$ cat src/rtl/dual_regbank_mbox_if.sv
// Register-bus interface shared by the HPS and NIOS sides of dual_regbank_mbox.
// One access is a single-cycle request (bus_enable) answered by a one-cycle
// acknowledge pulse; read_data is valid while acknowledge is high.
interface dual_regbank_mbox_if #(
   parameter int ADDR_W = 3,
   parameter int DATA_W = 32
);
   logic [ADDR_W-1:0] address;
   logic              bus_enable;
   logic              rw;
   logic [DATA_W-1:0] write_data;
   logic [DATA_W-1:0] read_data;
   logic              acknowledge;
   logic              irq;

   modport master (
      output address, bus_enable, rw, write_data,
      input  read_data, acknowledge, irq
   );

   modport slave (
      input  address, bus_enable, rw, write_data,
      output read_data, acknowledge, irq
   );
endinterface

$ cat src/rtl/dual_regbank_mbox.sv
// Two-master register bank between the HPS and NIOS buses: one mailbox per
// direction with full flags and doorbells, a host control word, a sampled
// status word and a pending/enable interrupt controller for each side.
module dual_regbank_mbox #(
   parameter int DATA_W   = 32,
   parameter int ADDR_W   = 3,
   parameter int NUM_IRQ  = 4,
   parameter int STATUS_W = 16
) (
   input  logic                 clk,
   input  logic                 rst,
   dual_regbank_mbox_if.slave   hr,
   dual_regbank_mbox_if.slave   nr,
   input  logic [NUM_IRQ-1:0]   irq_src,
   input  logic [STATUS_W-1:0]  status_in,
   output logic [DATA_W-1:0]    ctrl_out
);
   localparam int PEND_W = NUM_IRQ + 1;

   localparam logic [ADDR_W-1:0] ADDR_H2N     = ADDR_W'(0);
   localparam logic [ADDR_W-1:0] ADDR_N2H     = ADDR_W'(1);
   localparam logic [ADDR_W-1:0] ADDR_STATUS  = ADDR_W'(2);
   localparam logic [ADDR_W-1:0] ADDR_CONTROL = ADDR_W'(3);
   localparam logic [ADDR_W-1:0] ADDR_PEND    = ADDR_W'(4);
   localparam logic [ADDR_W-1:0] ADDR_EN      = ADDR_W'(5);
   localparam logic [ADDR_W-1:0] ADDR_HSET    = ADDR_W'(6);

   logic                r_hAck;
   logic                r_nAck;
   logic [DATA_W-1:0]   r_hRdata;
   logic [DATA_W-1:0]   r_nRdata;
   logic [DATA_W-1:0]   r_h2nData;
   logic [DATA_W-1:0]   r_n2hData;
   logic                r_h2nFull;
   logic                r_n2hFull;
   logic [DATA_W-1:0]   r_ctrl;
   logic [STATUS_W-1:0] r_statusQ;
   logic [DATA_W-1:0]   r_hPend;
   logic [DATA_W-1:0]   r_hEn;
   logic [PEND_W-1:0]   r_nPend;
   logic [PEND_W-1:0]   r_nEn;
   logic [NUM_IRQ-1:0]  r_srcPrev;

   logic                w_hAccept;
   logic                w_nAccept;
   logic                w_hRead;
   logic                w_hWrite;
   logic                w_nRead;
   logic                w_nWrite;
   logic                w_hWrH2n;
   logic                w_hRdN2h;
   logic                w_hWrCtrl;
   logic                w_hWrPend;
   logic                w_hWrEn;
   logic                w_nRdH2n;
   logic                w_nWrN2h;
   logic                w_nWrPend;
   logic                w_nWrEn;
   logic                w_nWrHset;
   logic [DATA_W-1:0]   w_statusWord;
   logic [DATA_W-1:0]   w_hRdMux;
   logic [DATA_W-1:0]   w_nRdMux;
   logic [PEND_W-1:0]   w_nPendSet;
   logic [PEND_W-1:0]   w_nPendClr;
   logic [DATA_W-1:0]   w_hPendSet;
   logic [DATA_W-1:0]   w_hPendClr;

   // A request is taken only while no acknowledge is showing, which spaces accesses two cycles apart.
   assign w_hAccept = hr.bus_enable && !r_hAck;
   assign w_nAccept = nr.bus_enable && !r_nAck;
   assign w_hRead   = w_hAccept &&  hr.rw;
   assign w_hWrite  = w_hAccept && !hr.rw;
   assign w_nRead   = w_nAccept &&  nr.rw;
   assign w_nWrite  = w_nAccept && !nr.rw;

   assign w_hWrH2n  = w_hWrite && (hr.address == ADDR_H2N);
   assign w_hRdN2h  = w_hRead  && (hr.address == ADDR_N2H);
   assign w_hWrCtrl = w_hWrite && (hr.address == ADDR_CONTROL);
   assign w_hWrPend = w_hWrite && (hr.address == ADDR_PEND);
   assign w_hWrEn   = w_hWrite && (hr.address == ADDR_EN);
   assign w_nRdH2n  = w_nRead  && (nr.address == ADDR_H2N);
   assign w_nWrN2h  = w_nWrite && (nr.address == ADDR_N2H);
   assign w_nWrPend = w_nWrite && (nr.address == ADDR_PEND);
   assign w_nWrEn   = w_nWrite && (nr.address == ADDR_EN);
   assign w_nWrHset = w_nWrite && (nr.address == ADDR_HSET);

   // Rising edges of the hardware sources land in NIOS pending bits 1..NUM_IRQ, the doorbell in bit 0.
   assign w_nPendSet = {(irq_src & ~r_srcPrev), w_hWrH2n};
   assign w_nPendClr = w_nWrPend ? nr.write_data[PEND_W-1:0] : '0;
   assign w_hPendSet = (w_nWrHset ? nr.write_data : '0) | (w_nWrN2h ? DATA_W'(1) : '0);
   assign w_hPendClr = w_hWrPend ? hr.write_data : '0;

   assign hr.read_data   = r_hRdata;
   assign hr.acknowledge = r_hAck;
   assign hr.irq         = |(r_hPend & r_hEn);
   assign nr.read_data   = r_nRdata;
   assign nr.acknowledge = r_nAck;
   assign nr.irq         = |(r_nPend & r_nEn);
   assign ctrl_out       = r_ctrl;

   // Status word seen by both sides: sampled status above the two mailbox full flags.
   always_comb begin
      w_statusWord                 = '0;
      w_statusWord[STATUS_W+1:2]   = r_statusQ;
      w_statusWord[1]              = r_n2hFull;
      w_statusWord[0]              = r_h2nFull;
   end

   // HPS read decode; unmapped and write-only slots return zero.
   always_comb begin
      w_hRdMux = '0;
      case (hr.address)
         ADDR_H2N:     w_hRdMux = r_h2nData;
         ADDR_N2H:     w_hRdMux = r_n2hData;
         ADDR_STATUS:  w_hRdMux = w_statusWord;
         ADDR_CONTROL: w_hRdMux = r_ctrl;
         ADDR_PEND:    w_hRdMux = r_hPend;
         ADDR_EN:      w_hRdMux = r_hEn;
         default:      w_hRdMux = '0;
      endcase
   end

   // NIOS read decode; the HPS interrupt-set slot always reads zero.
   always_comb begin
      w_nRdMux = '0;
      case (nr.address)
         ADDR_H2N:     w_nRdMux = r_h2nData;
         ADDR_N2H:     w_nRdMux = r_n2hData;
         ADDR_STATUS:  w_nRdMux = w_statusWord;
         ADDR_CONTROL: w_nRdMux = r_ctrl;
         ADDR_PEND:    w_nRdMux[PEND_W-1:0] = r_nPend;
         ADDR_EN:      w_nRdMux[PEND_W-1:0] = r_nEn;
         default:      w_nRdMux = '0;
      endcase
   end

   // HPS handshake: acknowledge pulses the cycle after accept, read data is captured with it.
   always_ff @(posedge clk or posedge rst) begin
      if (rst) begin
         r_hAck   <= 1'b0;
         r_hRdata <= '0;
      end else begin
         r_hAck <= w_hAccept;
         if (w_hRead) begin
            r_hRdata <= w_hRdMux;
         end
      end
   end

   // NIOS handshake, independent of the HPS side.
   always_ff @(posedge clk or posedge rst) begin
      if (rst) begin
         r_nAck   <= 1'b0;
         r_nRdata <= '0;
      end else begin
         r_nAck <= w_nAccept;
         if (w_nRead) begin
            r_nRdata <= w_nRdMux;
         end
      end
   end

   // Mailboxes: a write always overwrites and sets full; a write in the same cycle as the draining read keeps full set.
   always_ff @(posedge clk or posedge rst) begin
      if (rst) begin
         r_h2nData <= '0;
         r_n2hData <= '0;
         r_h2nFull <= 1'b0;
         r_n2hFull <= 1'b0;
      end else begin
         if (w_hWrH2n) begin
            r_h2nData <= hr.write_data;
         end
         if (w_nWrN2h) begin
            r_n2hData <= nr.write_data;
         end
         if (w_hWrH2n) begin
            r_h2nFull <= 1'b1;
         end else if (w_nRdH2n) begin
            r_h2nFull <= 1'b0;
         end
         if (w_nWrN2h) begin
            r_n2hFull <= 1'b1;
         end else if (w_hRdN2h) begin
            r_n2hFull <= 1'b0;
         end
      end
   end

   // Interrupt controllers: clear first, then OR in sets so a same-cycle set survives its own clear.
   always_ff @(posedge clk or posedge rst) begin
      if (rst) begin
         r_hPend <= '0;
         r_hEn   <= '0;
         r_nPend <= '0;
         r_nEn   <= '0;
      end else begin
         r_hPend <= (r_hPend & ~w_hPendClr) | w_hPendSet;
         r_nPend <= (r_nPend & ~w_nPendClr) | w_nPendSet;
         if (w_hWrEn) begin
            r_hEn <= hr.write_data;
         end
         if (w_nWrEn) begin
            r_nEn <= nr.write_data[PEND_W-1:0];
         end
      end
   end

   // Host control word plus per-cycle sampling of status and IRQ source history.
   always_ff @(posedge clk or posedge rst) begin
      if (rst) begin
         r_ctrl    <= '0;
         r_statusQ <= '0;
         r_srcPrev <= '0;
      end else begin
         if (w_hWrCtrl) begin
            r_ctrl <= hr.write_data;
         end
         r_statusQ <= status_in;
         r_srcPrev <= irq_src;
      end
   end
endmodule

$ cat src/flat_wrapper.sv
// flat-port wrapper written by rule: the top's interface ports become plain ports
module dual_regbank_mbox_flat 
#(
   parameter int DATA_W   = 32,
   parameter int ADDR_W   = 3,
   parameter int NUM_IRQ  = 4,
   parameter int STATUS_W = 16
)
  (clk, rst, irq_src, status_in, ctrl_out, hr_address, hr_bus_enable, hr_rw, hr_write_data, hr_read_data, hr_acknowledge, hr_irq, nr_address, nr_bus_enable, nr_rw, nr_write_data, nr_read_data, nr_acknowledge, nr_irq);
  dual_regbank_mbox_if #(.ADDR_W(ADDR_W), .DATA_W(DATA_W)) hr_i ();
  dual_regbank_mbox_if #(.ADDR_W(ADDR_W), .DATA_W(DATA_W)) nr_i ();
  input  logic clk;
  input  logic rst;
  input  logic [NUM_IRQ-1:0] irq_src;
  input  logic [STATUS_W-1:0] status_in;
  output logic [DATA_W-1:0] ctrl_out;
  input wire logic [$bits(hr_i.address)-1:0] hr_address;
  input wire logic [$bits(hr_i.bus_enable)-1:0] hr_bus_enable;
  input wire logic [$bits(hr_i.rw)-1:0] hr_rw;
  input wire logic [$bits(hr_i.write_data)-1:0] hr_write_data;
  output wire logic [$bits(hr_i.read_data)-1:0] hr_read_data;
  output wire logic [$bits(hr_i.acknowledge)-1:0] hr_acknowledge;
  output wire logic [$bits(hr_i.irq)-1:0] hr_irq;
  input wire logic [$bits(nr_i.address)-1:0] nr_address;
  input wire logic [$bits(nr_i.bus_enable)-1:0] nr_bus_enable;
  input wire logic [$bits(nr_i.rw)-1:0] nr_rw;
  input wire logic [$bits(nr_i.write_data)-1:0] nr_write_data;
  output wire logic [$bits(nr_i.read_data)-1:0] nr_read_data;
  output wire logic [$bits(nr_i.acknowledge)-1:0] nr_acknowledge;
  output wire logic [$bits(nr_i.irq)-1:0] nr_irq;
  assign hr_i.address = hr_address;
  assign hr_i.bus_enable = hr_bus_enable;
  assign hr_i.rw = hr_rw;
  assign hr_i.write_data = hr_write_data;
  assign hr_read_data = hr_i.read_data;
  assign hr_acknowledge = hr_i.acknowledge;
  assign hr_irq = hr_i.irq;
  assign nr_i.address = nr_address;
  assign nr_i.bus_enable = nr_bus_enable;
  assign nr_i.rw = nr_rw;
  assign nr_i.write_data = nr_write_data;
  assign nr_read_data = nr_i.read_data;
  assign nr_acknowledge = nr_i.acknowledge;
  assign nr_irq = nr_i.irq;
  dual_regbank_mbox #(.DATA_W(DATA_W), .ADDR_W(ADDR_W), .NUM_IRQ(NUM_IRQ), .STATUS_W(STATUS_W)) u_core (.clk(clk), .rst(rst), .hr(hr_i), .nr(nr_i), .irq_src(irq_src), .status_in(status_in), .ctrl_out(ctrl_out));
endmodule
$ cat config.mk
export PLATFORM = asap7
export DESIGN_NAME = dual_regbank_mbox_flat
export DESIGN_NICKNAME = d
export VERILOG_FILES = /design/src/rtl/dual_regbank_mbox_if.sv /design/src/rtl/dual_regbank_mbox.sv /design/src/flat_wrapper.sv
export SDC_FILE = /design/constraint.sdc
export NUM_CORES = 1
export LEC_CHECK = 0
export BUFFER_PORTS_ARGS = -buffer_cell BUFx2_ASAP7_75t_R
export CAP_MARGIN = 25
export CORE_ASPECT_RATIO = 2
export CORE_MARGIN = 3
export CORE_UTILIZATION = 50
export CORNER = TC
export CTS_CLUSTER_DIAMETER = 30
export DETAILED_ROUTE_END_ITERATION = 8
export PLACE_DENSITY = 0.74
export SETUP_SLACK_MARGIN = 15.0
export SLEW_MARGIN = 30
export SYNTH_ARGS = -nofsm -noshare
export SYNTH_HDL_FRONTEND = slang
export SYNTH_SLANG_ARGS = --single-unit
$ cat constraint.sdc
# times in ps, capacitances in fF
create_clock -name clk -period 1220 [get_ports clk]
set_input_delay 244 -clock clk [delete_from_list [all_inputs] [get_ports clk]]
set_output_delay 244 -clock clk [all_outputs]
set_load 3 [all_outputs]
---- Yosys cells after proc, flatten, opt, wreduce, memory -nomap -nowiden ----
Index checks and enable logic that the tools add are counted.
storage, ports and cells
  register bits ........................... 258
  logic and storage cells ................. 74
  memory bits (read-only) ................. 0
  input bits .............................. 96
  bits in latches ......................... 0
  bits in writable memories ............... 0
  memories kept ........................... 0
operators by class
  multiply operators ...................... 0
  reduce and logical (&&, ||, !) cells .... 26
  add/sub/neg operators ................... 0
  shift operators ......................... 0
  order comparisons ....................... 0
  divide/modulo/power cells ............... 0
  equality and inequality tests ........... 11
  bitwise logic cells ..................... 11
  mux-type cells .......................... 11
operators with widths
  cell                  number
  $pmux W32 S6          1
  $pmux W27 S4          1
  $and A32 B32 Y32      2
  $mux W32              2
  $or A32 B32 Y32       2
  $not A32 Y32          1
  $reduce_or A32 Y1     1
  $pmux W5 S6           1
  $logic_and A1 B1 Y1   16
  $eq A3 B3 Y1 const B  5
  $eq A3 B2 Y1 const B  4
  $and A5 B5 Y5         2
  $eq A3 B1 Y1 const B  2
  $logic_not A3 Y1      2
  $mux W1               5
  $mux W5               1
  $not A5 Y5            1
  $or A5 B5 Y5          1
  $reduce_or A5 Y1      1
  $and A4 B4 Y4         1
  $logic_not A1 Y1      4
  $not A4 Y4            1
  $reduce_bool A2 Y1    2

---- Logic depth before layout (Yosys ltp) ----
Gate-level depths: netlist (run 1).
  depth after elaboration ................. 8
  gate-level depth with buffers ........... 7
  depth with buffers taken out ............ 5

---- Least setup slack after synthesis (run 1) ----
OpenSTA, ideal clock, no wires.
  kind .................................... in2reg
  from .................................... in hr_address[2]
  to ...................................... reg u_core.r_hRdata[10] (netlist: u_core.hr.read_data[10])
  path slack .............................. 776.1 ps
  library setup time ...................... 27.7 ps
  arrival time ............................ 416.2 ps
  path buffers ............................ 3
  required time ........................... 1,192.3 ps
  cell stages on the path ................. 7
  cell sequence ........................... BUFx6f > INVx1 > BUFx3 > BUFx2 > NAND2x1 > OA33x2 > AOI22x1
on the way
  word-level cells in the longest chain between the ends .. 2
  elaborated cells between the ends (all ways) .. 7
  those cells by class .................... eq/ne (5); mux (1); reduce/logical (1)
RTL lines
  element                                     line                      text
  start: declaration                          flat_wrapper.sv:17        input wire logic [$bits(hr_i.address)-1:0] hr_address;
  $eq A3 B3 Y1, or another cell as far along  dual_regbank_mbox.sv:112  case (hr.address)
  $pmux W32 S6 (*)                            dual_regbank_mbox.sv:112
  end signal: assignment                      dual_regbank_mbox.sv:145  r_hRdata <= w_hRdMux;
  end: declaration                            dual_regbank_mbox.sv:30   logic [DATA_W-1:0] r_hRdata;
Mark *: on every way between the ends. The rest lies on a longest branch, timed or not.
A chain may end at the register's enable or synchronous reset.

---- Worst setup path after layout (run 1) ----
  from .................................... in hr_address[1]
  to ...................................... reg u_core.r_ctrl[2] (netlist: u_core.ctrl_out[2])
on the way
  word-level cells in the longest chain between the ends .. 2
RTL lines
  element                 line                      text
  $eq A3 B2 Y1            dual_regbank_mbox.sv:78   assign w_hWrCtrl = w_hWrite && (hr.address == ADDR_CONTROL);
  $logic_and A1 B1 Y1     dual_regbank_mbox.sv:78
  end signal: assignment  dual_regbank_mbox.sv:217  r_ctrl <= hr.write_data;
  end: declaration        dual_regbank_mbox.sv:36   logic [DATA_W-1:0] r_ctrl;
Every way passes these cells.

==> results.json, run 1 <==
{
  "crit_required_ps": 1284,
  "globalRouteOverflowTotal": 0,
  "die_w_um": 19.9,
  "fmax_mhz": 1470,
  "grt_pass1_wl_um": 8070,
  "drtIter0Drc": 465,
  "worst-path-max-fanout": 60,
  "dieArea_um2": 673,
  "dr.pass1.iters": 4,
  "setup_viol": 0,
  "avgSynthCellArea_um2": 0.153,
  "clock_path_buffers": 3,
  "cts_buffers": 15,
  "h-tree-depth": 1,
  "fin_crit_ps": 679,
  "synth_area_um2": 193,
  "crit_path_cell_trace": "BUFx2 > BUFx3 > INVx2 > OR5x1 > BUFx3 > NAND2x1 > OA21x2",
  "grt_setup_unrepaired": "false",
  "cts_sinks": 258,
  "cts_tree": "built",
  "max-cap-violations": 0,
  "crit_path_end_kind": "flip-flop",
  "post-route-period-util_pct": 55.6,
  "slew_headroom_pct": 31.0,
  "place_hpwl_um": 4040,
  "arrival_ps": 743,
  "dpl_worst_slack_ps": 473,
  "reg2reg_depth": 5,
  "synth_cell_types": 32,
  "clkTransAtPathRegs_ps": 17,
  "cts_hold_buffers": 0,
  "pin_count": 196,
  "leakagePower_nw": 150,
  "gp_routability_congestion": 0.602,
  "wirelength_um": 5550,
  "layout_common_cells": "DFFASRHQNx1, TIEHIx1, BUFx2, NAND2x1, OA21x2",
  "hp-class": "reg2reg",
  "grt_max_degree": 99,
  "setup-tns-final_ps": 0,
  "diodes": 0,
  "grt_pass1_vias": 12800,
  "ant_nets": 0,
  "status": "finished clean",
  "critPathBufInv": 4,
  "num_vias": 14500,
  "grt_usage_pct": 9.55,
  "slowest_stage": "INVx2",
  "vdd_drop_max_uv": 1270,
  "synth_seq_cells": 258,
  "syn2layout_area_growth_pct": 16.6,
  "critPathTopFamily": "buffers and inverters",
  "die_height_um": 33.8,
  "clockRootBuffer": "BUFx8",
  "nets": 1749,
  "hold_depth": 1,
  "finClkSkew_ps": 8.54,
  "drv_slew": 0,
  "tightestPinTransition_ps": 221,
  "hold_viol": 0,
  "yosysWarnings": 1,
  "yosysTopAreaCell": "DFFASRHQNx1",
  "ctsResizeCount": 0,
  "rows": 102,
  "p_per_area_nw_per_um2": 3290,
  "postSynthCellCount": 1263,
  "synth_area_leaders": "DFFASRHQNx1, OA21x2, NAND2x1, OR4x1, BUFx2",
  "insertion_delay_ps": 86,
  "crit_type": "in2reg",
  "start_kind": "primary input",
  "core_um2": 382,
  "hold_ws_ps": 57.3,
  "drc": 0,
  "setup_slack_ps": 541,
  "path_depth": 7,
  "yosysSeqAreaShare_pct": 50.6,
  "start_util_pct": 50.6,
  "cpPeakStageDelay_ps": 114,
  "avgRoutedWirePerCell_um": 2.98,
  "port_buffers": 195,
  "cts_setup_buffers": 0,
  "synth_top_area_share_pct": 50.6,
  "crit_top_cell": "BUFx3",
  "drive_gt1_share_pct": 32.4,
  "viasPerCell": 7.76
}
-- area by class of cell --
cell class	count	area [µm²]
tie	258	11.3
clock buffer	18	4.86
multi-input combinational	782	82.6
inverter	127	5.64
clock inverter	7	0.714
timing repair buffer	211	16.7
tap	204	5.95
sequential	258	97.8
fill	2077	157
-- synthesized netlist by cell type (all sizes together) --
| cell type | instances |
|---|---|
| AND2 | 51 |
| AND3 | 14 |
| AND4 | 16 |
| AND5 | 1 |
| AO21 | 59 |
| AO221 | 1 |
| AO222 | 10 |
| AO32 | 1 |
| AOI21 | 45 |
| AOI22 | 35 |
| BUF | 95 |
| DFFASRHQN | 258 |
| INV | 127 |
| NAND2 | 150 |
| NOR2 | 23 |
| OA21 | 144 |
| OA211 | 27 |
| OA22 | 4 |
| OA222 | 23 |
| OA31 | 4 |
| OA33 | 12 |
| OAI21 | 8 |
| OAI22 | 25 |
| OR2 | 22 |
| OR3 | 18 |
| OR4 | 85 |
| OR5 | 4 |
| TIEHI | 1 |
-- power by group --
part / internal [mW] / switching, mW / total (mW)
combinational: 0.106 / 0.103 / 0.209
sequential: 0.297 / 0.0584 / 0.355
clock: 0.0872 / 0.0904 / 0.178
-- kinds of logic (layout without fill, tap and decap cells) --
kind of cell / Yosys count / after routing / share of synthesized area [%]
simple gates: 384 / 384 / 18.3
compound gates: 398 / 398 / 24.4
flops: 258 / 258 / 50.6
other cells: 1 / 258 / 0.0226
buf+inv: 222 / 363 / 6.73
-- per-layer routing --
layer / vias to the layer above / routed length (µm) / part of all wire [%] / track usage, %
M2: 8189 / 1730 / 31 / 20.5
M7: - / 0 / 0 / 0
M3: 1185 / 2720 / 49 / 19.5
M5: 0 / 226 / 4.1 / 2.69
M1: 4975 / - / - / -
M4: 115 / 876 / 16 / 4.02
M6: 0 / 0 / 0 / 0
-- worst paths after layout --
kind,from,endpoint,slack (ps)
worst max-delay path,hr_address[1],u_core.ctrl_out[2]$_DFFE_PP0P_,541
worst min-delay path,u_core.hr.read_data[11]$_DFFE_PP0P_,u_core.hr.read_data[11]$_DFFE_PP0P_,57
worst max register to register,u_core.hr.acknowledge$_DFF_PP0_,u_core.ctrl_out[2]$_DFFE_PP0P_,839
worst min register to register,u_core.hr.read_data[11]$_DFFE_PP0P_,u_core.hr.read_data[11]$_DFFE_PP0P_,57
max in group asynchronous,rst,u_core.r_statusQ[8]$_DFF_PP0_,760
min in group asynchronous,rst,u_core.r_nPend[3]$_DFF_PP0_,176
-- registers in the layout, indices dropped and copies added, names as in the netlist, 4 cells and up --
signal / flops
u_core.r_statusQ: 16
u_core.ctrl_out: 32
u_core.nr.read_data: 32
u_core.hr.read_data: 32
u_core.r_nEn: 5
u_core.r_n2hData: 32
u_core.r_hEn: 32
u_core.r_hPend: 32
u_core.r_nPend: 5
u_core.r_srcPrev: 4
u_core.r_h2nData: 32
-- stage by stage --
stage	std cells	area (µm²)	power, mW	utilization (%)
floorplan	1520	205	0.512	-
detailed placement	1837	219	0.569	57.3
global route	1865	225	0.764	59.0
global placement	1835	219	0.566	57.2
finish	1865	225	0.742	59.0
CTS	1862	224	0.743	58.7
Power figures use the tool's default switching activity.
==> run 2: changes to the inputs <==
--- a/config.mk
+++ b/config.mk
@@ -13,7 +13,7 @@
 export CORNER = TC
 export CTS_CLUSTER_DIAMETER = 30
 export DETAILED_ROUTE_END_ITERATION = 8
-export PLACE_DENSITY = 0.74
+export PLACE_DENSITY = 0.77
 export SETUP_SLACK_MARGIN = 15.0
 export SLEW_MARGIN = 30
 export SYNTH_ARGS = -nofsm -noshare
==> constraint.sdc (replaced) <==
# times in ps, capacitances in fF
create_clock -name clk -period 550 [get_ports clk]
set_input_delay 110 -clock clk [delete_from_list [all_inputs] [get_ports clk]]
set_output_delay 110 -clock clk [all_outputs]
set_load 3 [all_outputs]
==> results.json, run 2 (synthesis results as in run 1) <==
{
  "status": "finished clean",
  "critPathBufInv": 1,
  "crit_top_cell": "OR4x1",
  "fmax_mhz": 2460,
  "start_kind": "flip-flop",
  "slowest_stage": "DFFASRHQNx1",
  "pin_count": 196,
  "insertion_delay_ps": 88,
  "stdcell_area_um2": 226,
  "power_mw": 1.67,
  "viasPerCell": 7.72,
  "drtIter0Drc": 432,
  "finClkSkew_ps": 10.0,
  "fin_util_pct": 59.2,
  "grt_usage_pct": 9.52,
  "grt_setup_unrepaired": "false",
  "crit_path_end_kind": "output pin",
  "clkTransAtPathRegs_ps": 18,
  "post-route-period-util_pct": 74.0,
  "hold_ws_ps": 23.1,
  "cts_sinks": 258,
  "gp_routability_congestion": 0.618,
  "drive_gt1_share_pct": 32.8,
  "diodes": 0,
  "cts_tree": "built",
  "avgRoutedWirePerCell_um": 2.94,
  "cts_hold_buffers": 0,
  "cpPeakStageDelay_ps": 79,
  "rows": 102,
  "dr.pass1.iters": 4,
  "die_w_um": 19.9,
  "crit_type": "reg2out",
  "critPathTopFamily": "simple AND/OR/NAND/NOR gates",
  "grt_pass1_vias": 12800,
  "nets": 1760,
  "layout_common_cells": "DFFASRHQNx1, TIEHIx1, BUFx2, NAND2x1, OA21x2",
  "core_um2": 382,
  "place_hpwl_um": 4170,
  "cts_setup_buffers": 0,
  "tightestPinTransition_ps": 313,
  "setup-tns-final_ps": 0,
  "port_buffers": 195,
  "fin_crit_ps": 407,
  "cts_buffers": 15,
  "arrival_ps": 297,
  "die_height_um": 33.8,
  "dieArea_um2": 673,
  "dpl_worst_slack_ps": 126,
  "ant_nets": 0,
  "syn2layout_area_growth_pct": 17.0,
  "stdcell_count": 1876,
  "crit_required_ps": 440,
  "h-tree-depth": 1,
  "hp-class": "in2reg",
  "clockRootBuffer": "BUFx8",
  "grt_max_degree": 116,
  "drc": 0,
  "hold_viol": 0,
  "globalRouteOverflowTotal": 0,
  "wirelength_um": 5520,
  "n_fill_cell": 2068,
  "grt_pass1_wl_um": 8030,
  "ctsResizeCount": 0,
  "worst-path-max-fanout": 3,
  "crit_path_cell_trace": "OAI22x1 > OR4x1 > OR4x1 > BUFx2",
  "start_util_pct": 50.6,
  "setup_slack_ps": 143,
  "max-cap-violations": 0,
  "clock_path_buffers": 3,
  "drv_slew": 0,
  "leakagePower_nw": 151,
  "place_area_um2": 220,
  "setup_viol": 0,
  "num_vias": 14500,
  "p_per_area_nw_per_um2": 7360,
  "dp.cells": 1851,
  "vdd_drop_max_uv": 3290,
  "slew_headroom_pct": 2.34
}
==> run 2: routing by layer <==
layer	track usage, %	up-vias	wire length (µm)
M1	-	4997	-
M2	19.8	8178	1700
M3	19.4	1166	2720
M4	4.17	134	839
M5	3.12	2	250
M6	0	0	1
M7	0	-	0
==> run 2: final cells by class <==
type                       instances  area [µm²]  area share, %
timing repair buffer             222        17.0           7.53
sequential                       258        97.8           43.2
clock inverter                     3       0.437          0.193
tap                              204        5.95           2.63
tie                              258        11.3           4.99
multi-input combinational        782        82.6           36.5
clock buffer                      22        5.51           2.44
inverter                         127        5.70           2.52
==> run 2: worst register-to-register path, stage by stage, from the launching register on <==
cell and delay (ps):
DFFASRHQNx1 71, NAND2x1 32, INVx1 23, NAND2x1 92, BUFx6f 67, AOI22x1 30
==> run 2: path summary, 6_finish.rpt <==
check,start,end,slack [ps],cells after the start
max,u_core.r_hPend[4]$_DFF_PP0_,hr_irq,143,4
min,status_in[1],u_core.r_statusQ[1]$_DFF_PP0_,23,1
max reg2reg,u_core.hr.acknowledge$_DFF_PP0_,u_core.hr.read_data[22]$_DFFE_PP0P_,222,5
min reg2reg,u_core.nr.read_data[1]$_DFFE_PP0P_,u_core.nr.read_data[1]$_DFFE_PP0P_,57,1
max in group asynchronous,rst,u_core.r_hEn[15]$_DFFE_PP0P_,334,3
min in group asynchronous,rst,u_core.nr.read_data[15]$_DFFE_PP0P_,33,2
==> run 2: power by group <==
group | switching [mW] | internal (mW)
Clock | 0.198 | 0.214
Combinational | 0.229 | 0.236
Sequential | 0.130 | 0.659
Total | 0.557 | 1.11
==> run 3: changes to the inputs <==
==> constraint.sdc (replaced) <==
# times in ps, capacitances in fF
create_clock -name clk -period 350 [get_ports clk]
set_input_delay 70 -clock clk [delete_from_list [all_inputs] [get_ports clk]]
set_output_delay 70 -clock clk [all_outputs]
set_load 3 [all_outputs]
==> results.json, run 3 (synthesis results as in run 1) <==
{
  "hold_ws_ps": 4.54,
  "h-tree-depth": 1,
  "nets": 1826,
  "die_w_um": 19.9,
  "die_height_um": 33.8,
  "clkTransAtPathRegs_ps": 17,
  "power_mw": 2.64,
  "post-route-period-util_pct": 102,
  "port_buffers": 195,
  "setup_viol": 1,
  "hold_viol": 0,
  "start_util_pct": 50.6,
  "seq_power_share_pct": 47.3,
  "combinationalPowerShare_pct": 29.5,
  "drc": 0,
  "num_vias": 15100,
  "violations": "setup timing",
  "wirelength_um": 5930,
  "crit_required_ps": 280,
  "cts_tree": "built",
  "hp-class": "in2reg",
  "setup_slack_ps": -5.70,
  "clockRootBuffer": "BUFx8",
  "fin_crit_ps": 356,
  "start_kind": "flip-flop",
  "leakagePower_nw": 159,
  "grt_pass1_vias": 13200,
  "r2r_slack_ps": 62,
  "globalRouteOverflowTotal": 0,
  "avgRoutedWirePerCell_um": 3.05,
  "pin_count": 196,
  "dr.pass1.iters": 4,
  "vdd_drop_max_uv": 4800,
  "gp_routability_congestion": 0.631,
  "rows": 102,
  "core_um2": 382,
  "crit_type": "reg2out",
  "dieArea_um2": 673,
  "finClkSkew_ps": 7.39,
  "drtIter0Drc": 499,
  "netSwitchingPower_mw": 0.888,
  "worst-path-max-fanout": 3,
  "status": "finished with violations",
  "drive_gt1_share_pct": 35.3,
  "dp.cells": 1873,
  "slew_headroom_pct": 48.2,
  "setup-tns-final_ps": -5.70,
  "place_hpwl_um": 4540,
  "insertion_delay_ps": 84,
  "max-cap-violations": 0,
  "diodes": 0,
  "p_per_area_nw_per_um2": 11400,
  "ant_nets": 0,
  "clock_path_buffers": 3,
  "tightestPinTransition_ps": 166,
  "viasPerCell": 7.76,
  "grt_usage_pct": 10.1,
  "grt_max_degree": 107,
  "stdcell_count": 1941,
  "drv_slew": 0,
  "clkPwrFrac_pct": 23.2,
  "cts_buffers": 14,
  "grt_setup_unrepaired": "true",
  "syn2layout_area_growth_pct": 19.9,
  "fmax_mhz": 2810,
  "cts_sinks": 258,
  "layout_common_cells": "DFFASRHQNx1, TIEHIx1, BUFx2, NAND2x1, OA21x2",
  "grt_pass1_wl_um": 8450,
  "switching_share_pct": 33.7,
  "dpl_worst_slack_ps": 34.1,
  "intPower_mw": 1.75,
  "n_fill_cell": 2003,
  "crit_path_end_kind": "output pin",
  "arrival_ps": 286
}
## run 3: cell count changes in the layout (fill, tap and decap cells not counted), moves of 2 or more
| cell | before | now |
|---|---|---|
| BUFx3 | 19 | 60 |
| BUFx2 | 197 | 218 |
| BUFx6f | 8 | 13 |
| BUFx10 | 4 | 1 |
| BUFx8 | 4 | 6 |
## run 3: per-stage QoR
stage | instance area [µm²] | utilization [%]
6_report | 232 | 60.7
5_1_grt | 232 | 60.7
4_1_cts | 231 | 60.4
3_5_place_dp | 223 | 58.2
3_3_place_gp | 223 | 58.2
2_1_floorplan | 205 | -
## run 3: power groups by stage
stage / registers [mW] / logic, mW / clock network (mW)
2_1_floorplan: 1.21 / 0.570 / 0
5_1_grt: 1.25 / 0.816 / 0.631
4_1_cts: 1.25 / 0.773 / 0.610
3_5_place_dp: 1.27 / 0.737 / 0
6_report: 1.25 / 0.779 / 0.612
3_3_place_gp: 1.27 / 0.728 / 0
## run 3: final cells by class
type                            count  area (µm²)  share of cell area [%]
Sequential cell                   258        97.8                    42.2
Clock buffer                       22        5.32                    2.29
Inverter                          127        5.70                    2.46
Timing Repair Buffer              289        23.3                    10.0
Tie cell                          258        11.3                    4.86
Multi-Input combinational cell    782        82.6                    35.6
Clock inverter                      1      0.0875                  0.0377
Tap cell                          204        5.95                    2.56
## run 3: layer usage
metal	routed length, µm	GRT usage [%]
M5	324	3.68
M4	852	3.58
M7	1	0
M6	0	0
M2	1750	20.4
M3	3000	21.7
## run 3: final timing paths
path,from,endpoint,cells after the start
setup / recovery,u_core.r_hPend[1]$_DFF_PP0_,hr_irq,4
hold / removal,status_in[11],u_core.r_statusQ[11]$_DFF_PP0_,2
setup reg to reg,u_core.hr.acknowledge$_DFF_PP0_,u_core.hr.read_data[4]$_DFFE_PP0P_,4
hold reg to reg,u_core.nr.read_data[4]$_DFFE_PP0P_,u_core.nr.read_data[4]$_DFFE_PP0P_,1
max in group asynchronous,rst,u_core.r_hPend[4]$_DFF_PP0_,5
min in group asynchronous,rst,u_core.nr.read_data[15]$_DFFE_PP0P_,3
## run 3: what timing repair did
item,CTS,global route
pin swaps,4,2
setup buffers,18,5
hold buffers,20,1
resized for setup,1,0
endpoints found under the hold margin,20,27
endpoints found under the setup margin,1,1
## run 3: worst max-delay path, stage by stage (launching register included)
cell         delay (ps)
DFFASRHQNx1          74
OAI22x1              25
OR4x1                37
OR4x1                41
BUFx3                25
